This run uses the IHP SG13G2 PDK with a modified .lib file. The gates' delay, capacitance and power values were changed, so the results differ from those of the original IHP SG13G2. The other PDK files (.lef, .gds, wire RC) are unchanged.

## src/rtl/arbitro_mem_datos.sv

```systemverilog
// arbitro_mem_datos: round-robin arbiter sharing a byte-wide, big-endian data
// RAM between the CPU (port 0) and the DMA (port 1). Each 32-bit word access
// becomes four MSB-first byte beats on the memory port, followed by a
// one-cycle ack.
// Optional feature macro: ALINEA_CHK_EN (misaligned accesses are rejected
// with an err pulse instead of being serviced).
module arbitro_mem_datos #(
  parameter int ADDR_W = 8
) (
  input  logic              clk,
  input  logic              rst,
  input  logic              req0,
  input  logic              req1,
  input  logic              esc0,
  input  logic              esc1,
  input  logic [31:0]       dir0,
  input  logic [31:0]       dir1,
  input  logic [31:0]       datoe0,
  input  logic [31:0]       datoe1,
  output logic              ack0,
  output logic              ack1,
  output logic [31:0]       datos0,
  output logic [31:0]       datos1,
  output logic [ADDR_W-1:0] mem_dir,
  output logic [7:0]        mem_datoe,
  output logic              mem_esc,
  output logic              mem_leer,
  input  logic [7:0]        mem_datos
`ifdef ALINEA_CHK_EN
  ,
  output logic              err
`endif
);

  localparam logic [1:0] IDLE = 2'd0;
  localparam logic [1:0] XFER = 2'd1;
  localparam logic [1:0] DONE = 2'd2;

  logic [1:0]        state;
  logic              ptr;
  logic              gnt;
  logic [1:0]        beat;
  logic              esc_r;
  logic [ADDR_W-1:0] dir_r;
  logic [31:0]       datoe_r;
  logic              gsel;
  logic [ADDR_W-1:0] dsel;
  logic              unused_hi;
`ifdef ALINEA_CHK_EN
  logic              misal;
`endif

  // Address bits above the RAM size are deliberately ignored.
  assign unused_hi = ^{dir0[31:ADDR_W], dir1[31:ADDR_W]};

  // Grant selection: a lone requester wins, contention goes to ptr.
  always_comb begin
    gsel = ptr;
    if (req0 && !req1) gsel = 1'b0;
    else if (req1 && !req0) gsel = 1'b1;
    dsel = gsel ? dir1[ADDR_W-1:0] : dir0[ADDR_W-1:0];
  end

  // Control FSM, request latching and load-byte capture.
  always_ff @(posedge clk or posedge rst) begin
    if (rst) begin
      state   <= IDLE;
      ptr     <= 1'b0;
      gnt     <= 1'b0;
      beat    <= '0;
      esc_r   <= 1'b0;
      dir_r   <= '0;
      datoe_r <= '0;
      datos0  <= '0;
      datos1  <= '0;
`ifdef ALINEA_CHK_EN
      misal   <= 1'b0;
`endif
    end else begin
      case (state)
        IDLE: begin
          if (req0 || req1) begin
            gnt     <= gsel;
            esc_r   <= gsel ? esc1 : esc0;
            dir_r   <= dsel;
            datoe_r <= gsel ? datoe1 : datoe0;
            beat    <= '0;
`ifdef ALINEA_CHK_EN
            if (dsel[1:0] != 2'b00) begin
              misal <= 1'b1;
              state <= DONE;
            end else begin
              misal <= 1'b0;
              state <= XFER;
            end
`else
            state   <= XFER;
`endif
          end
        end
        XFER: begin
          // {~beat,3'b000} == 8*(3-beat): byte 0 lands in bits 31:24.
          if (!esc_r) begin
            if (gnt) datos1[{~beat, 3'b000} +: 8] <= mem_datos;
            else     datos0[{~beat, 3'b000} +: 8] <= mem_datos;
          end
          beat <= beat + 2'd1;
          if (beat == 2'd3) state <= DONE;
        end
        DONE: begin
          ptr   <= ~gnt;
          state <= IDLE;
        end
        default: state <= IDLE;
      endcase
    end
  end

  // Memory port and handshake outputs decoded from the current state.
  always_comb begin
    mem_dir   = '0;
    mem_datoe = '0;
    mem_esc   = 1'b0;
    mem_leer  = 1'b0;
    ack0      = 1'b0;
    ack1      = 1'b0;
    if (state == XFER) begin
      mem_dir  = dir_r + ADDR_W'(beat);
      mem_esc  = esc_r;
      mem_leer = ~esc_r;
      if (esc_r) mem_datoe = datoe_r[{~beat, 3'b000} +: 8];
    end
    if (state == DONE) begin
      ack0 = ~gnt;
      ack1 = gnt;
    end
  end

`ifdef ALINEA_CHK_EN
  // Misalignment error accompanies the ack of a rejected access.
  always_comb begin
    err = (state == DONE) && misal;
  end
`endif

endmodule

```

## config.mk

```make
export PLATFORM = ihp-sg13g2
export DESIGN_NAME = arbitro_mem_datos
export DESIGN_NICKNAME = d
export VERILOG_FILES = /design/src/rtl/arbitro_mem_datos.sv
export SDC_FILE = /design/constraint.sdc
export NUM_CORES = 1
export LEC_CHECK = 0
export ABC_AREA = 0
export BUFFER_PORTS_ARGS = -buffer_cell sg13g2_buf_1
export CAP_MARGIN = 0
export CORE_MARGIN = 22
export CORE_UTILIZATION = 35
export DETAILED_ROUTE_END_ITERATION = 6
export HOLD_SLACK_MARGIN = 0.03
export LIB_FILES = /design/modified/sg13g2_stdcell_typ_1p20V_25C.lib
export SLEW_MARGIN = 15
export SYNTH_ARGS = -nofsm -noshare
export SYNTH_HDL_FRONTEND = slang
export SYNTH_SLANG_ARGS = --single-unit
export TNS_END_PERCENT = 20
```

## constraint.sdc

```tcl
create_clock -name clk -period 3.2 [get_ports clk]
set_input_delay 0.64 -clock clk [delete_from_list [all_inputs] [get_ports clk]]
set_output_delay 0.64 -clock clk [all_outputs]
set_load 0.02 [all_outputs]
```

## ihp-sg13g2_excerpts/config.mk

```make
# Excerpt of ihp-sg13g2/config.mk
# A value set with ?= is a default, which the design's own settings replace.
export DONT_USE_CELLS += \
sg13g2_lgcp_1 \
sg13g2_sighold \
sg13g2_slgcp_1 \
sg13g2_dfrbp_2
export IO_PLACER_V ?= Metal2
export IO_PLACER_H ?= Metal3
export CORE_MARGIN ?= 17.5
export PLACE_DENSITY ?= 0.65
export MIN_ROUTING_LAYER    ?= Metal2
export MAX_ROUTING_LAYER    ?= Metal5
```

## ihp-sg13g2_excerpts/tech.lef

```lef
# Excerpt of ihp-sg13g2/lef/sg13g2_tech.lef
LAYER Metal2
  TYPE ROUTING ;
  DIRECTION VERTICAL ;
  PITCH 0.48 ;
  WIDTH 0.20 ;
END Metal2
LAYER Metal3
  TYPE ROUTING ;
  DIRECTION HORIZONTAL ;
  PITCH 0.42 ;
  WIDTH 0.20 ;
END Metal3
LAYER Metal4
  TYPE ROUTING ;
  DIRECTION VERTICAL ;
  PITCH 0.48 ;
  WIDTH 0.20 ;
END Metal4
LAYER Metal5
  TYPE ROUTING ;
  DIRECTION HORIZONTAL ;
  PITCH 0.42 ;
  WIDTH 0.20 ;
END Metal5
# Excerpt of ihp-sg13g2/lef/sg13g2_stdcell.lef
SITE CoreSite
  CLASS CORE ;
  SIZE 0.48 BY 3.78 ;
END CoreSite
```

## ihp-sg13g2_excerpts/setRC.tcl

```tcl
# Excerpt of ihp-sg13g2/setRC.tcl
# kohm/um and pF/um, for estimates until the routed wires are extracted.
set_layer_rc -layer Metal2 -resistance 2.53519E-03 -capacitance 1.69121E-04
set_layer_rc -layer Metal3 -resistance 1.54329E-03 -capacitance 1.82832E-04
set_layer_rc -layer Metal4 -resistance 6.31424E-04 -capacitance 1.66454E-04
set_layer_rc -layer Metal5 -resistance 6.84051E-04 -capacitance 8.57431E-05
set_wire_rc -signal -resistance 2.07259E-03 -capacitance 1.73072E-04
set_wire_rc -clock -resistance 2.48603E-03 -capacitance 1.44812E-04
```

## ihp-sg13g2_excerpts/modified/cells.lib

```liberty
/* modified .lib (not the original values) */
/* An excerpt, not the whole library; the values are the modified ones that the flow read. It holds,
   for a selection of cell families, the type with the most instances after synthesis (run 1). It
   also covers part of the worst setup path after layout (run 1). Some of that path's arcs have
   their delay table, with only the index points near the path's slews and loads. Where several
   tables fit an arc's edges, the slowest sets its delay; tables that set no delay on this path are
   left out. Further tables are examples, with their first few index points only. Other cells,
   attributes and tables are omitted. */
/* /design/modified/sg13g2_stdcell_typ_1p20V_25C.lib (modified) */
library (sg13g2_stdcell_typ_1p20V_25C) {
  delay_model : table_lookup;
  capacitive_load_unit (1,pf);
  leakage_power_unit : "1pW";
  time_unit : "1ns";
  voltage_unit : "1V";
  nom_voltage : 1.2;
  power_lut_template (POWER_7x7ds1) {
    variable_1 : input_transition_time;
    variable_2 : total_output_net_capacitance;
  }
  lu_table_template (TIMING_DELAY_7x7ds1) {
    variable_1 : input_net_transition;
    variable_2 : total_output_net_capacitance;
  }
  power_lut_template (passive_POWER_7x1ds1) {
    variable_1 : input_transition_time;
  }
  cell (sg13g2_a21o_1) {
    area : 12.7008;
    cell_leakage_power : 134.552;
    pin (X) {
      direction : "output";
      function : "((A1*A2)+B1)";
      timing () {
        related_pin : "A1";
        timing_sense : positive_unate;
        timing_type : combinational;
        cell_rise (TIMING_DELAY_7x7ds1) {
          index_1 ("0.0186, 0.0966, 0.174");
          index_2 ("0.001, 0.0234");
          values ( \
            "0.0944994, 0.177208", \
            "0.136472, 0.219327", \
            "0.166218, 0.250387" \
          );
        }
      }
    }
    pin (A1) {
      direction : "input";
      capacitance : 0.00260888;
      rise_capacitance : 0.00260158;
      fall_capacitance : 0.00261618;
    }
    pin (A2) {
      direction : "input";
      capacitance : 0.00269505;
      rise_capacitance : 0.00273733;
      fall_capacitance : 0.00265275;
    }
    pin (B1) {
      direction : "input";
      capacitance : 0.00252636;
      rise_capacitance : 0.00258812;
      fall_capacitance : 0.00246462;
    }
  }
  cell (sg13g2_and3_1) {
    area : 12.7008;
    cell_leakage_power : 129.063;
    pin (X) {
      direction : "output";
      function : "(A*B*C)";
      timing () {
        related_pin : "A";
        timing_sense : positive_unate;
        timing_type : combinational;
        cell_rise (TIMING_DELAY_7x7ds1) {
          index_1 ("0.0186, 0.0966");
          index_2 ("0.001, 0.0234, 0.039");
          values ( \
            "0.0845064, 0.155578, 0.196903", \
            "0.114398, 0.185949, 0.227545" \
          );
        }
      }
    }
    pin (A) {
      direction : "input";
      capacitance : 0.00213;
      rise_capacitance : 0.00212402;
      fall_capacitance : 0.00213598;
    }
    pin (B) {
      direction : "input";
      capacitance : 0.0021121;
      rise_capacitance : 0.00214749;
      fall_capacitance : 0.00207672;
    }
    pin (C) {
      direction : "input";
      capacitance : 0.00211888;
      rise_capacitance : 0.00216435;
      fall_capacitance : 0.00207341;
    }
  }
  cell (sg13g2_buf_1) {
    area : 7.2576;
    pin (X) {
      direction : "output";
      function : "A";
      timing () {
        related_pin : "A";
        timing_sense : positive_unate;
        timing_type : combinational;
        cell_rise (TIMING_DELAY_7x7ds1) {
          index_1 ("0.0186, 0.0966, 0.174, 0.3294");
          index_2 ("0.0648, 0.108");
          values ( \
            "0.295448, 0.44924", \
            "0.338803, 0.492831", \
            "0.366437, 0.520259", \
            "0.40678, 0.560421" \
          );
        }
        cell_fall (TIMING_DELAY_7x7ds1) {
          index_1 ("0.0186, 0.0966");
          index_2 ("0.0234, 0.039");
          values ( \
            "0.1381, 0.182751", \
            "0.181934, 0.226669" \
          );
        }
      }
    }
    pin (A) {
      direction : "input";
      capacitance : 0.0026029;
      rise_capacitance : 0.00263664;
      fall_capacitance : 0.00256916;
    }
  }
  cell (sg13g2_buf_4) {
    area : 14.5152;
    cell_leakage_power : 485.79;
    pin (X) {
      direction : "output";
      function : "A";
      internal_power () {
        related_pin : "A";
        rise_power (POWER_7x7ds1) {
          index_1 ("0.0186, 0.0966, 0.174");
          index_2 ("0.001, 0.0936, 0.156");
          values ( \
            "0.0224231, 0.0246369, 0.0248131", \
            "0.0220946, 0.0236385, 0.02402", \
            "0.0224396, 0.0233227, 0.02356" \
          );
        }
      }
    }
    pin (A) {
      direction : "input";
      capacitance : 0.00425747;
      rise_capacitance : 0.00443808;
      fall_capacitance : 0.00407688;
    }
  }
  cell (sg13g2_dfrbpq_1) {
    area : 48.9888;
    cell_leakage_power : 484.99;
    pin (Q) {
      direction : "output";
      function : "IQ";
      timing () {
        related_pin : "CLK";
        timing_sense : non_unate;
        timing_type : rising_edge;
        cell_rise (TIMING_DELAY_7x7ds1) {
          index_1 ("0.0186, 0.0966");
          index_2 ("0.0234, 0.039");
          values ( \
            "0.21934, 0.262223", \
            "0.257105, 0.300103" \
          );
        }
      }
    }
    pin (CLK) {
      direction : "input";
      capacitance : 0.00276968;
      rise_capacitance : 0.00296935;
      fall_capacitance : 0.00253673;
      internal_power () {
        rise_power (passive_POWER_7x1ds1) {
          index_1 ("0.0186, 0.0966");
          values ( \
            "0.00751182, 0.00724914" \
          );
        }
      }
    }
    pin (D) {
      direction : "input";
      capacitance : 0.00141962;
      rise_capacitance : 0.00140953;
      fall_capacitance : 0.00142972;
    }
    pin (RESET_B) {
      direction : "input";
      capacitance : 0.00508666;
      rise_capacitance : 0.00509659;
      fall_capacitance : 0.00507838;
    }
    ff (IQ,IQN) {
      clear : "RESET_B'";
      clocked_on : "CLK";
      next_state : "D";
    }
  }
  cell (sg13g2_inv_1) {
    area : 5.4432;
    cell_leakage_power : 68.6735;
    pin (Y) {
      direction : "output";
      function : "!(A)";
      timing () {
        related_pin : "A";
        timing_sense : negative_unate;
        timing_type : combinational;
        cell_rise (TIMING_DELAY_7x7ds1) {
          index_1 ("0.0186, 0.0966");
          index_2 ("0.001, 0.0234");
          values ( \
            "0.0273511, 0.112913", \
            "0.0529784, 0.169414" \
          );
        }
      }
    }
    pin (A) {
      direction : "input";
      capacitance : 0.00338359;
      rise_capacitance : 0.00344466;
      fall_capacitance : 0.00332254;
    }
  }
  cell (sg13g2_mux2_1) {
    area : 18.144;
    cell_leakage_power : 285.753;
    pin (X) {
      direction : "output";
      function : "(!S*A0)+(S*A1)";
      internal_power () {
        related_pin : "S";
        rise_power (POWER_7x7ds1) {
          index_1 ("0.0186, 0.0966");
          index_2 ("0.001, 0.0234");
          values ( \
            "0.00853216, 0.00888993", \
            "0.0084463, 0.00878593" \
          );
        }
      }
    }
    pin (A0) {
      direction : "input";
      capacitance : 0.00266933;
      rise_capacitance : 0.00271009;
      fall_capacitance : 0.00262856;
    }
    pin (A1) {
      direction : "input";
      capacitance : 0.00276923;
      rise_capacitance : 0.00280982;
      fall_capacitance : 0.00272863;
    }
    pin (S) {
      direction : "input";
      capacitance : 0.0048483;
      rise_capacitance : 0.00489273;
      fall_capacitance : 0.00480387;
    }
  }
  cell (sg13g2_mux4_1) {
    area : 38.1024;
    pin (X) {
      direction : "output";
      function : "(A0*(!S0*!S1))+(A1*(S0*!S1))+(A2*(!S0*S1))+(A3*(S0*S1))";
      timing () {
        related_pin : "S0";
        timing_sense : negative_unate;
        timing_type : combinational;
        when : "(A2 * !A3 * S1)";
        cell_fall (TIMING_DELAY_7x7ds1) {
          index_1 ("0.3294, 0.6408, 1.263");
          index_2 ("0.001, 0.0234, 0.039");
          values ( \
            "0.317627, 0.403788, 0.446303", \
            "0.377035, 0.463482, 0.505856", \
            "0.463297, 0.550319, 0.593068" \
          );
        }
      }
    }
    pin (A0) {
      direction : "input";
      capacitance : 0.0026711;
      rise_capacitance : 0.00271284;
      fall_capacitance : 0.00262936;
    }
    pin (A1) {
      direction : "input";
      capacitance : 0.00264935;
      rise_capacitance : 0.00268853;
      fall_capacitance : 0.00261018;
    }
    pin (A2) {
      direction : "input";
      capacitance : 0.00266981;
      rise_capacitance : 0.00270989;
      fall_capacitance : 0.00262973;
    }
    pin (A3) {
      direction : "input";
      capacitance : 0.0027291;
      rise_capacitance : 0.00276805;
      fall_capacitance : 0.00269013;
    }
    pin (S0) {
      direction : "input";
      capacitance : 0.00791883;
      rise_capacitance : 0.00943743;
      fall_capacitance : 0.00640022;
    }
    pin (S1) {
      direction : "input";
      capacitance : 0.00481733;
      rise_capacitance : 0.00487037;
      fall_capacitance : 0.00476429;
    }
  }
  cell (sg13g2_nand2_1) {
    area : 7.2576;
    cell_leakage_power : 137.305;
    pin (Y) {
      direction : "output";
      function : "!(A*B)";
      timing () {
        related_pin : "A";
        timing_sense : negative_unate;
        timing_type : combinational;
        cell_rise (TIMING_DELAY_7x7ds1) {
          index_1 ("0.0186, 0.0966");
          index_2 ("0.001, 0.0234");
          values ( \
            "0.0238539, 0.0912033", \
            "0.0458909, 0.135989" \
          );
        }
      }
    }
    pin (A) {
      direction : "input";
      capacitance : 0.00285707;
      rise_capacitance : 0.00289836;
      fall_capacitance : 0.00281578;
    }
    pin (B) {
      direction : "input";
      capacitance : 0.00294834;
      rise_capacitance : 0.00306507;
      fall_capacitance : 0.0028316;
    }
  }
  cell (sg13g2_nor2_1) {
    area : 7.2576;
    cell_leakage_power : 109.459;
    pin (Y) {
      direction : "output";
      function : "!(A+B)";
    }
    pin (A) {
      direction : "input";
      capacitance : 0.00322312;
      rise_capacitance : 0.00319291;
      fall_capacitance : 0.00325333;
    }
    pin (B) {
      direction : "input";
      capacitance : 0.0030942;
      rise_capacitance : 0.00317234;
      fall_capacitance : 0.00301606;
    }
  }
  cell (sg13g2_nor2b_1) {
    area : 9.072;
    pin (Y) {
      direction : "output";
      function : "!(A+!B_N)";
      timing () {
        related_pin : "B_N";
        timing_sense : positive_unate;
        timing_type : combinational;
        cell_fall (TIMING_DELAY_7x7ds1) {
          index_1 ("0.0186, 0.0966, 0.174");
          index_2 ("0.001, 0.0234");
          values ( \
            "0.055393, 0.106144", \
            "0.0867844, 0.138645", \
            "0.106271, 0.159054" \
          );
        }
      }
    }
    pin (A) {
      direction : "input";
      capacitance : 0.00309889;
      rise_capacitance : 0.00317722;
      fall_capacitance : 0.00302055;
    }
    pin (B_N) {
      direction : "input";
      capacitance : 0.00240189;
      rise_capacitance : 0.0024339;
      fall_capacitance : 0.00236988;
    }
  }
  cell (sg13g2_o21ai_1) {
    area : 9.072;
    cell_leakage_power : 120.308;
    pin (Y) {
      direction : "output";
      function : "!((A1+A2)*B1)";
      timing () {
        related_pin : "A1";
        timing_sense : negative_unate;
        timing_type : combinational;
        cell_rise (TIMING_DELAY_7x7ds1) {
          index_1 ("0.0186, 0.0966, 0.174");
          index_2 ("0.001, 0.0234, 0.039");
          values ( \
            "0.0835519, 0.279534, 0.41373", \
            "0.119185, 0.32004, 0.45459", \
            "0.142355, 0.354706, 0.489749" \
          );
        }
      }
    }
    pin (A1) {
      direction : "input";
      capacitance : 0.00330412;
      rise_capacitance : 0.0033949;
      fall_capacitance : 0.00321334;
    }
    pin (A2) {
      direction : "input";
      capacitance : 0.00327379;
      rise_capacitance : 0.00345699;
      fall_capacitance : 0.00309059;
    }
    pin (B1) {
      direction : "input";
      capacitance : 0.00314544;
      rise_capacitance : 0.00323363;
      fall_capacitance : 0.00305725;
    }
  }
  cell (sg13g2_or2_1) {
    area : 9.072;
    cell_leakage_power : 111.448;
    pin (X) {
      direction : "output";
      function : "(A+B)";
      timing () {
        related_pin : "A";
        timing_sense : positive_unate;
        timing_type : combinational;
        cell_rise (TIMING_DELAY_7x7ds1) {
          index_1 ("0.0186, 0.0966");
          index_2 ("0.001, 0.0234, 0.039");
          values ( \
            "0.0529847, 0.115001, 0.155828", \
            "0.0879186, 0.150426, 0.191303" \
          );
        }
      }
    }
    pin (A) {
      direction : "input";
      capacitance : 0.001975;
      rise_capacitance : 0.00196744;
      fall_capacitance : 0.00198255;
    }
    pin (B) {
      direction : "input";
      capacitance : 0.0018377;
      rise_capacitance : 0.00187917;
      fall_capacitance : 0.00179622;
    }
  }
  cell (sg13g2_xnor2_1) {
    area : 14.5152;
    cell_leakage_power : 262.935;
    pin (Y) {
      direction : "output";
      function : "!(A^B)";
      timing () {
        related_pin : "A";
        timing_sense : non_unate;
        timing_type : combinational;
        cell_rise (TIMING_DELAY_7x7ds1) {
          index_1 ("0.0186, 0.0966, 0.174");
          index_2 ("0.001, 0.0234");
          values ( \
            "0.0451488, 0.154724", \
            "0.0680084, 0.181424", \
            "0.0822092, 0.204485" \
          );
        }
      }
    }
    pin (A) {
      direction : "input";
      capacitance : 0.0047223;
      rise_capacitance : 0.00475018;
      fall_capacitance : 0.00469442;
    }
    pin (B) {
      direction : "input";
      capacitance : 0.00427418;
      rise_capacitance : 0.00429207;
      fall_capacitance : 0.00425629;
    }
  }
}
```

(results with the modified .lib)
== The excerpt's cells in the synthesized netlist (run 1) ==
{| class="wikitable"
|+ Instances and area
! library cell !! count !! area (um^2)
|-
| mux2_1 || 146 || 2649.0
|-
| dfrbpq_1 || 111 || 5437.8
|-
| nor2_1 || 16 || 116.1
|-
| nor2b_1 || 12 || 108.9
|-
| nand2_1 || 12 || 87.1
|-
| buf_4 || 10 || 145.2
|-
| buf_1 || 10 || 72.6
|-
| mux4_1 || 8 || 304.8
|-
| xnor2_1 || 8 || 116.1
|-
| o21ai_1 || 6 || 54.4
|-
| inv_1 || 6 || 32.7
|-
| and3_1 || 2 || 25.4
|-
| a21o_1 || 1 || 12.7
|-
| or2_1 || 1 || 9.1
|-
| types not in the excerpt (11) || 28 || 339.3
|-
| total || 377 || 9511.0
|}

== Slew, load and delay along the final worst setup path (run 1) ==
Extracted parasitics: loads include the wires, and delays are computed at the effective capacitance, not at the whole load.

* Path kind: register to output
* Clock arrival at the launching flip-flop: 0.4091 ns

{| class="wikitable"
|+ Arc by arc
! library cell !! timing arc !! edge in and out !! wire delay to the input (ns) !! slew at the input (ns) !! fanout !! load (pF) !! cell delay (ns)
|-
| dfrbpq_1 || CLK->Q || rise->rise || 0.0000 || 0.0418 || 6 || 0.0273 || 0.2411
|-
| buf_1 || A->X || rise->rise || 0.0002 || 0.1154 || 8 || 0.1070 || 0.4943
|-
| mux4_1 || S0->X || rise->fall || 0.0013 || 0.5595 || 1 || 0.0040 || 0.3729
|-
| nor2b_1 || B_N->Y || fall->fall || 0.0000 || 0.0565 || 1 || 0.0035 || 0.0763
|-
| buf_1 || A->X || fall->fall || 0.0000 || 0.0530 || 1 || 0.0328 || 0.1838
|}

* Data arrival time: 1.7800 ns
* Data required time: 2.5600 ns
* Slack: 0.7800 ns

(results with the modified .lib)
==> results by stage, run 1 <==
Outcome:
- The flow ran to the end, but the final reports show violations.
- The checks that failed: max-fanout violations.

Logic synthesis:
- In the synthesized netlist the dominant register cell turns out to be sg13g2_dfrbpq_1.
- The synthesized netlist occupies a cell area of 0.00951 sq mm.
- The number of warnings printed during yosys synthesis is 1.
- In the post-synthesis netlist, the cell with the most instances is sg13g2_mux2_1.
- The average instance in the mapped netlist occupies 25.2 sq um.
- The synthesized netlist contains 25 unique library cells.
- The sequential element share of the synthesized area is 0.572.
- After synthesis, the most frequently instantiated cells are sg13g2_mux2_1 (146), sg13g2_dfrbpq_1 (111), sg13g2_nor2_1 (16), sg13g2_nand2_1 (12), sg13g2_nor2b_1 (12).
- The synthesized design spends more area on one cell type than any other, namely sg13g2_dfrbpq_1.
- By area the synthesized netlist is led by sg13g2_dfrbpq_1 (57%), sg13g2_mux2_1 (28%), sg13g2_mux4_1 (3.2%).
- The synthesized instance count is 377.
- The share of synthesized area in the top cell type comes to 0.572.
- The synthesized design contains 111 register bits.
- The number of nets produced by synthesis is 519.

Worst setup path:
- The end of the worst register-to-register path is datoe_r[8].
- The flop-to-flop setup slack is 1.49 ns.
- For the worst setup path, the data arrival time is 1.78 ns.
- The maximum net fanout on the critical path is 8.
- In this run the worst setup path terminates at mem_datoe[3].
- The worst setup path is launched from a register.
- The kind of critical path is register to output port.
- The launch point of the critical path is beat[0].
- The type of destination of the critical path is an output port.
- STA puts the critical path data required time at 2.56 ns.
- For the worst flop-to-flop path, the logic depth is 5.
- The startpoint identified for the worst register-to-register timing path is ptr.

Power:
- The analysis attributes to cell leakage a power of 1060 nW.
- The power per unit of standard cell area is 481 mW/mm^2.
- After layout, the design draws a total of 5.50 mW.
- IR analysis of the VDD net gives a maximum drop of 0.00424 V.

Clock network:
- The H-tree level count is 4.
- The buffers inserted during post-CTS setup optimization is 0.
- The clock drives 111 sinks.
- The number of resized instances in the post-cts repair step is 0.
- No sink is reached through more buffers than the 2 on the longest clock path.
- After clock tree synthesis, the clock-pin slew on the worst setup and hold paths is 0.04 ns.
- The cell sitting at the root of the clock tree is a sg13g2_buf_8.
- TritonCTS built the clock tree.
- For the worst-skew pair, the clock arrives at the later sink with an insertion delay of 0.43 ns.
- The number of clock buffers added by TritonCTS is 17.
- The number of hold buffers added after CTS is 0.

Global route:
- The first global-routing pass estimated 30.2 mm of wire.
- The number of global-route vias before repair is 3,879.
- The total global routing track utilization is 0.0620.
- The initial antenna violation count is 0.
- The total congestion overflow is 0.
- Entering global routing, the biggest net connects 17 pins.

STA:
- The worst setup skew after layout is 0.0180 ns.
- Setup repair after global routing left no endpoint under its margin.
- The final number of hold-violating endpoints came to 0.
- At the pin with the least slew margin, the transition time is 0.695 ns.
- Of the available clock period, the critical path in the final layout requires 0.756.
- Based on the critical path, the design can be clocked at up to 413 MHz.
- Setup violations remaining at the end of the flow were counted as 0.
- The number of max-fanout violations in the final report is 1.
- The number of max-slew violations in the final report was 0.
- The relative slew slack is 0.723.
- The minimum clock period is 2.42 ns.
- Adding up every negative setup slack in the final design gives 0 ns.

Min path:
- The worst hold path class is register to register.
- Along the worst hold path, the cell count comes to 1.

Drt:
- The per-cell routed wire length is 35.1 microns.
- Summed over all layers, the routed wires come to 20.3 mm.
- Once detail routing completed, the nets flagged for antenna violations numbered 0.
- The DRC violations left is 0.
- Dividing the detail-routed via count by the number of cells gives 5.83.
- The via count is 3,362.
- Before antenna repair, the detailed router went through 4 iterations.
- The number of design-rule violations left by the first detailed-router iteration is 91.

Placed design:
- Routability-driven placement finished with a final weighted congestion of 0.604.
- The count of buffers added on input and output ports is 177.
- The detailed placement HPWL is 16.4 mm.

Job:
- Across the run, the number of max-cap violations was 0.

Floorplan:
- The initial standard-cell utilization of the core is 0.355.
- The inserted tap cell count is 0.
- The die covers 0.0436 sq mm.
- The floorplan step defined a core boundary enclosing 0.0268 sq mm.
- The cell row count is 43.
- The die is 209 microns tall.
- The die extent in x is 209 microns.
- 226 I/O pins were placed.

Final layout:
- The post-synthesis to final-layout area growth is 20.3%.
- Of the cells placed in the final design, the portion with a size suffix greater than 1 is 0.0416.
- The number of antenna diodes is 0.
- The net count of the finished layout is 720.
-- worst max-delay path, cell delays in order, from the launching register on --
cell             delay (ns)
sg13g2_dfrbpq_1        0.24
sg13g2_buf_1           0.49
sg13g2_mux4_1          0.37
sg13g2_nor2b_1         0.08
sg13g2_buf_1           0.18
-- report_power, final --
group	internal, mW	switching, mW	total, mW
Sequential	1.92	0.271	2.20
Clock	0.958	0.405	1.36
Combinational	0.998	0.947	1.95
-- state kept, by name, summed over array words and instances, names as in the netlist --
signal,count
datos0,32
datos1,32
esc_r,1
ptr,1
datoe_r,32
dir_r,8
gnt,1
beat,2
state,2
-- cell type report --
type,count,area (sq um)
fill,1531,15300
sequential,111,5440
timing repair buffer,214,1560
clock buffer,18,758
multi-input combinational,228,3660
inverter,6,34.5
-- through the flow --
step	area (sq um)	std cells	worst slack, ns	util	hold slack (ns)
final	11400	577	0.780	0.428	0.323
after global routing	11400	577	0.682	0.428	0.333
after CTS	11400	577	0.716	0.428	0.326
after detailed placement	10700	559	0.838	0.399	0.315
after global placement	10700	559	0.873	0.399	0.313
after floorplan	9510	377	1.07	-	0.303
-- how the worst min path moves through the flow --
stage	startpoint	slack, ns	end
finish	datoe_r[10]	0.32	datoe_r[10]
global route	datos1[31]	0.33	datos1[31]
CTS	datos0[18]	0.33	datos0[18]
detailed placement	datos0[18]	0.31	datos0[18]
global placement	datoe_r[15]	0.31	datoe_r[15]
floorplan	datoe_r[16]	0.30	datoe_r[16]
-- routing by layer --
metal / part of all wire / routed length (microns) / track usage
Metal5: 0 / 0 / 0
Metal4: 0.0015 / 30 / 0
Metal3: 0.51 / 10300 / 0.113
Metal2: 0.49 / 9940 / 0.138
-- kinds of logic after synthesis --
kind of cell	share of synthesized area
and+or+nand+nor	0.0525
buffers and inverters	0.0439
DFF	0.572
xor gates and xnor gates	0.0122
AOI/OAI and AO/OA	0.00915
muxes	0.311
-- placed cells by master (no fill, tap or decap), drive strengths merged --
| cell type | netlist | final |
|---|---|---|
| a21o | 1 | 1 |
| a21oi | 1 | 1 |
| a22oi | 1 | 1 |
| and3 | 2 | 2 |
| buf | 32 | 232 |
| dfrbpq | 111 | 111 |
| inv | 6 | 6 |
| mux2 | 146 | 146 |
| mux4 | 8 | 8 |
| nand2 | 12 | 12 |
| nand2b | 2 | 2 |
| nand3 | 1 | 1 |
| nand4 | 1 | 1 |
| nor2 | 16 | 16 |
| nor2b | 12 | 12 |
| nor3 | 8 | 8 |
| nor4 | 2 | 2 |
| o21ai | 6 | 6 |
| or2 | 1 | 1 |
| xnor2 | 8 | 8 |
Power figures use the tool's default switching activity.
==> run 2, diff against run 1 <==
clock period = 2.3 ns   (was 3.2 ns; I/O delays follow)
(results with the modified .lib)
==> run 2 against run 1 <==
Net effect: the run still ends with max-fanout violations unresolved; sequential power increased by 39%; first-iteration DRC count increased by 2.2%; combinational power increased by 39%; register-to-register slack got worse by 0.75 ns; total power increased by 39%; sequential share of layout area decreased by 0.22 points; routed wire length decreased by 0.25%; global-route usage increased by 0.066 points.
==> results by stage, run 2 (synthesis gave the netlist of run 1 again) <==
Final layout:
- The ratio of cells with drive above 1 in the final layout was 0.0430 (+0.00136).
- The share of the core filled with cells in the final layout is 0.430 (+0.00197).
- The number of nets in the layout is 725 (+0.69%).
- Compared with the post-synthesis result, the final layout area differs by 20.9%.
- In the layout the commonest cells are sg13g2_buf_1 (216), sg13g2_mux2_1 (146), sg13g2_dfrbpq_1 (111), sg13g2_nor2_1 (16), sg13g2_buf_16 (16).
- In the final layout, the registers with the most flip-flops are datoe_r: 32 flops, datos0: 32 flops, datos1: 32 flops.
- Leaving out fill and tap cells, the most frequent cell in the layout is sg13g2_buf_1.
- The number of fill cells is 1,556 (+1.6%).
- The number of antenna diodes is 0 (unchanged).
- The final non-filler cell total came to 582 (+0.87%).
- The summed area of non-filler cells in the final layout is 0.0115 sq mm (+0.46%).

Floorplan:
- The initial standard-cell utilization of the core is 0.355 (unchanged).
- The area of the die is 0.0436 sq mm (unchanged).
- The placeable core region came to 0.0268 sq mm (unchanged).
- The die extent in x is 209 microns (unchanged).
- The inserted tap cell count is 0 (unchanged).
- The number of top-level design ports is 226 (unchanged).
- The chip height was 209 microns (unchanged).
- The cell row count came to 43 (unchanged).

Clock network:
- TritonCTS built the clock tree.
- The number of resized instances in the post-cts repair step is 0 (unchanged).
- The clock latency reported for the late side of the worst-skew pair is 0.44 ns (about the same).
- The number of buffers between clock root and the deepest sink is 2 (unchanged).
- The root buffer cell chosen for the clock tree is sg13g2_buf_8.
- The total CTS buffers is 17 (unchanged).
- The clock sink count is 111 (unchanged).
- The H-tree level count is 4 (unchanged).
- The clock-pin slew on the worst setup and hold paths is 0.04 ns (about the same).
- The buffers inserted during post-CTS setup optimization came to 0 (unchanged).
- The number of hold buffers added after CTS is 0 (unchanged).

Placed design:
- The post-place instance area is 0.0107 sq mm (+0.49%).
- The number of buffer cells added on primary ports came to 177 (unchanged).
- The placer congestion estimate is 0.609 (+0.81%).
- The worst setup timing slack at the placement stage is 0.347 ns (-0.492 ns).
- The detailed placement HPWL came to 16.5 mm (+0.27%).
- The cell total after placement is 564 (+0.89%).

STA:
- The number of max-slew violations in the final report is 0 (unchanged).
- The number of max-fanout violations in the final report is 1 (unchanged).
- The portion of the clock cycle consumed by the worst path in the final layout is 0.895.
- The actual slew at the worst max-slew pin came to 0.591 ns (-0.104 ns).
- The final count of negative-setup-slack endpoints was 0 (unchanged).
- The relative slew slack is 0.764 (+0.0415).
- The final setup TNS came to 0 ns (unchanged).
- For this run, the top clock speed supported by timing is 486 MHz.
- The worst hold slack after final layout was 0.323 ns (-0.000497 ns).
- The final number of hold-violating endpoints is 0 (unchanged).
- The routed design could run at a clock period as short as 2.06 ns.
- Setup repair after global routing left no endpoint under its margin.
- The final worst-path setup slack was 0.241 ns (-0.539 ns).
- The worst setup skew after layout is 0.0215 ns (+0.00343 ns).

Power:
- The power per unit of standard cell area is 667 mW/mm^2 (+39%).
- The total power after layout is 7.67 mW (+39%).
- The peak ir drop on the vdd network is 0.00502 V (+18%).
- The static leakage power is 1050 nW (-0.44%).

Drt:
- The per-cell routed wire length is 34.7 microns (-1.1%).
- The total detailed-routing wirelength is 20.2 mm (-0.25%).
- The number of search-and-repair iterations in the first detailed-routing pass is 4 (unchanged).
- The number of design-rule violations left by the first detailed-router iteration is 93 (+2.2%).
- The number of nets still failing antenna checks after routing is 0 (unchanged).
- The DRC violations left is 0 (unchanged).
- The average vias per placed instance is 5.83 (about the same).
- The via count is 3,394 (+0.95%).

Global route:
- The pin count of the biggest net entering global routing came to 17 (unchanged).
- The initial antenna violation count is 0 (unchanged).
- The total global routing track utilization is 0.0626 (+0.000657).
- The global-route wire length before repair is 30.3 mm (+0.55%).
- The number of global-route vias before repair was 3,989 (+2.8%).
- The total congestion overflow is 0 (unchanged).

Worst setup path:
- The data arrival time at the worst-slack endpoint is 1.60 ns (-0.18 ns).
- STA classifies the critical path startpoint as a register.
- Traced cell by cell, the critical path runs through buf_1 -> a22oi_1 -> nor4_1 -> xnor2_1 -> nor2_1 -> buf_1.
- The largest stage delay on the critical path is 0.23 ns (-0.26 ns).
- Among the stages of the critical path, the cell type that occurs most often is sg13g2_buf_1.
- The kind of critical path is register to output port.
- The combined buffer and inverter count along the critical path is 2 (unchanged).
- The critical path required time is 1.84 ns (-0.72 ns).
- The master of the slowest instance on the critical path is sg13g2_dfrbpq_1.
- The cell class contributing the biggest share of worst-path delay is buffers and inverters.
- STA classifies the critical path endpoint as an output port.
- The maximum net fanout on the critical path is 6 (-2).

Outcome:
- The checks that failed: max-fanout violations.
- The flow ran to the end, but the final reports show violations.

Job:
- The number of maximum-capacitance violations is 0 (unchanged).

Min path:
- The worst hold path class is register to register.
-- run 2: cell types whose count changed in the layout (fill, tap and decap cells not counted) --
cell,delta
sg13g2_buf_8,+1
sg13g2_buf_1,+4
-- run 2: worst paths after layout --
path / start / endpoint / slack (ns) / depth (start not counted)
worst max register to register: ptr / datoe_r[0] / 0.74 / 6
worst min-delay path: datos0[6] / datos0[6] / 0.32 / 1
min in group asynchronous: rst / datos1[0] / 0.33 / 2
worst max-delay path: beat[1] / mem_dir[7] / 0.24 / 6
max in group asynchronous: rst / datos1[8] / 1.29 / 4
worst min register to register: datos0[6] / datos0[6] / 0.32 / 1
-- run 2: layout make-up --
cell class,instances,area [sq um],share of cell area
flip-flops and latches,111,5440,0.473
multi-input cells,228,3660,0.318
repair buffers,219,1610,0.140
clock buffers,18,758,0.0660
inverters,6,34.5,0.00300
-- run 2: metal layers --
metal	wire (microns)	part of all wire	GRT usage
Metal5	0	0	0
Metal4	47	0.0023	0
Metal3	10200	0.50	0.113
Metal2	9990	0.49	0.140
-- run 2: report_power, final --
part,switching (mW),internal [mW],total (mW)
logic,1.32,1.40,2.72
clock network,0.556,1.34,1.89
registers,0.375,2.68,3.05
==> run 3, diff against run 2 <==
CELL_PAD_IN_SITES_DETAIL_PLACEMENT = 1   (was not set)
CELL_PAD_IN_SITES_GLOBAL_PLACEMENT = 1   (was not set)
PLACE_DENSITY_LB_ADDON = 0.1   (was not set)
(results with the modified .lib)
==> run 3 against run 2 <==
Net effect: the run still ends with max-fanout violations unresolved; sequential share of layout area is essentially flat; sequential cell count unchanged; clock power barely moved; final cell count increased by 0.17%; global-route usage grew 0.31 points; largest cell class unchanged.
==> results by stage, run 3 (synthesis gave the netlist of run 1 again) <==
Outcome:
- The flow ran to the end, but the final reports show violations.
- The checks that failed: max-fanout violations.

Floorplan:
- The area of the die came to 0.0436 sq mm (unchanged).
- The number of top-level design ports is 226 (unchanged).
- The placeable core region is 0.0268 sq mm (unchanged).
- The inserted tap cell count is 0 (unchanged).
- The chip height is 209 microns (unchanged).
- The initial standard-cell utilization of the core is 0.355 (unchanged).
- The die extent in x is 209 microns (unchanged).
- The cell row count came to 43 (unchanged).

Final layout:
- The sequential cell area in the final layout is 0.00544 sq mm (unchanged).
- The area used by multi-input combinational logic is 0.00366 sq mm (unchanged).
- The number of antenna diodes is 0 (unchanged).
- The ratio of cells with drive above 1 in the final layout is 0.0463 (+0.00336).
- The share of the core filled with cells in the final layout came to 0.429 (about the same).
- The largest registers in the layout are datoe_r: 32 flops, datos0: 32 flops, datos1: 32 flops.
- The number of fill cells is 1,710 (+9.9%).
- The summed area of non-filler cells in the final layout is 0.0115 sq mm (about the same).
- The number of nets in the layout is 726 (+0.14%).
- The top cell types in the final layout, fill and taps aside, are sg13g2_buf_1 (215), sg13g2_mux2_1 (146), sg13g2_dfrbpq_1 (111), sg13g2_nor2_1 (16), sg13g2_buf_16 (16).
- Leaving out fill and tap cells, the most frequent cell in the layout is sg13g2_buf_1.
- The post-synthesis to final-layout area growth is 20.8% (about the same).

Job:
- The number of maximum-capacitance violations came to 0 (unchanged).

Power:
- The static leakage power is 1010 nW (-4.0%).
- The clock group share of total power is 0.246 (about the same).
- The register share of total power is 0.399 (about the same).
- The internal power summed over all cells was 5.40 mW (-0.21%).
- The proportion of total power due to net switching came to 0.295 (+0.00136).
- The proportion of power drawn by combinational gates is 0.355 (about the same).
- The switching power total came to 2.26 mW (+0.45%).
- The power per unit of standard cell area is 667 mW/mm^2 (about the same).
- The total power after layout came to 7.67 mW (about the same).
- The peak ir drop on the vdd network was 0.00432 V (-14%).

Clock network:
- The number of buffers between clock root and the deepest sink was 2 (unchanged).
- The tree is rooted in a sg13g2_buf_8.
- The clock latency reported for the late side of the worst-skew pair is 0.43 ns (about the same).
- The total CTS buffers came to 17 (unchanged).
- The number of resized instances in the post-cts repair step is 0 (unchanged).
- The TritonCTS clock tree is done.
- The H-tree level count was 4 (unchanged).
- The clock sink count was 111 (unchanged).
- The number of hold buffers added after CTS is 0 (unchanged).
- The buffers inserted during post-CTS setup optimization is 0 (unchanged).
- The clock-pin slew on the worst setup and hold paths is 0.04 ns (about the same).

Global route:
- The total global routing track utilization is 0.0658 (+0.00311).
- The global-route wire length before repair came to 31.3 mm (+3.1%).
- The total congestion overflow is 0 (unchanged).
- The pin count of the biggest net entering global routing is 17 (unchanged).
- The number of global-route vias before repair is 4,009 (+0.50%).
- The initial antenna violation count is 0 (unchanged).

Drt:
- The average vias per placed instance is 5.86 (+0.53%).
- The number of design-rule violations left by the first detailed-router iteration is 96 (+3.2%).
- The via count is 3,418 (+0.71%).
- The DRC violations left came to 0 (unchanged).
- The total detailed-routing wirelength is 21.1 mm (+4.2%).
- The number of nets still failing antenna checks after routing is 0 (unchanged).
- The per-cell routed wire length is 36.1 microns (+4.0%).
- The number of search-and-repair iterations in the first detailed-routing pass is 3 (-1).

STA:
- The actual slew at the worst max-slew pin is 0.539 ns (-0.0521 ns).
- The number of max-fanout violations in the final report is 1 (unchanged).
- The minimum clock period is 2.08 ns (+0.0206 ns).
- The worst hold slack after final layout is 0.325 ns (+0.00171 ns).
- The worst setup skew after layout is 0.00682 ns (-0.0146 ns).
- The relative slew slack is 0.785 (+0.0208).
- The highest achievable clock rate is 481 MHz (-0.99%).
- The portion of the clock cycle consumed by the worst path in the final layout came to 0.904 (+0.00896).
- Setup repair after global routing left no endpoint under its margin.
- The final count of negative-setup-slack endpoints came to 0 (unchanged).
- The final number of hold-violating endpoints is 0 (unchanged).
- The final setup TNS is 0 ns (unchanged).
- The number of max-slew violations in the final report came to 0 (unchanged).

Worst setup path:
- The critical path required time was 1.84 ns (about the same).
- The worst setup path is captured at an output port.
- The largest individual stage delay along the critical path comes from the cell sg13g2_dfrbpq_1.
- The kind of critical path is register to output port.
- Traced cell by cell, the critical path runs through buf_2 -> mux4_1 -> nor2b_1 -> buf_1.
- The maximum net fanout on the critical path is 8 (+2).
- The data arrival time at the worst-slack endpoint is 1.62 ns (+0.02 ns).
- The largest stage delay on the critical path is 0.35 ns (+0.12 ns).
- The combined buffer and inverter count along the critical path is 2 (unchanged).
- The worst setup path is launched from a register.
- The cell class contributing the biggest share of worst-path delay is buffers and inverters.

Min path:
- The worst hold path belongs to the class register to register.

Placed design:
- The placer congestion estimate came to 0.570 (-6.4%).
- The number of buffer cells added on primary ports came to 177 (unchanged).
- The detailed placement HPWL is 17.2 mm (+4.4%).
- The post-place instance area is 0.0107 sq mm (about the same).
-- run 3: cell types whose count changed in the layout (fill, tap and decap cells not counted), sizes merged --
cell / before / now
buf: 237 / 238
-- run 3: routing by layer --
metal | track usage | vias up | wire length, microns | part of all wire
Metal5 | 0 | - | 0 | 0
Metal4 | 0 | 0 | 3 | 0.00014
Metal3 | 0.113 | 2 | 10100 | 0.48
Metal2 | 0.154 | 1580 | 11000 | 0.52
Metal1 | - | 1836 | - | -
-- run 3: stage by stage --
stage          std cells  worst slack [ns]
3_3_place_gp         565             0.410
4_1_cts              583             0.161
6_report             583             0.221
3_5_place_dp         565             0.392
2_1_floorplan        377             0.349
5_1_grt              583            0.0758
-- run 3: path summary, 6_finish.rpt --
path                                     end  cells past startpoint  slack (ns)        start
worst max register to register    datos0[20]                      4        0.78      beat[0]
min in group asynchronous          datos0[3]                      3        0.60          rst
worst min register to register   datoe_r[31]                      1        0.32  datoe_r[31]
worst max-delay path            mem_datoe[6]                      4        0.22      beat[0]
worst min-delay path             datoe_r[31]                      1        0.32  datoe_r[31]
max in group asynchronous                ptr                      4        1.19          rst
-- run 3: cell type report --
type,count,area share
sequential,111,0.473
multi-input combinational,228,0.318
timing repair buffer,220,0.140
clock buffer,18,0.0660
inverter,6,0.00300
-- run 3: power groups by stage --
stage	clock (mW)	sequential, mW	combinational, mW
2_1_floorplan	0	3.28	1.70
3_3_place_gp	0	3.07	2.76
3_5_place_dp	0	3.10	2.78
4_1_cts	1.94	3.08	2.79
5_1_grt	2.01	3.15	2.97
6_report	1.89	3.06	2.72
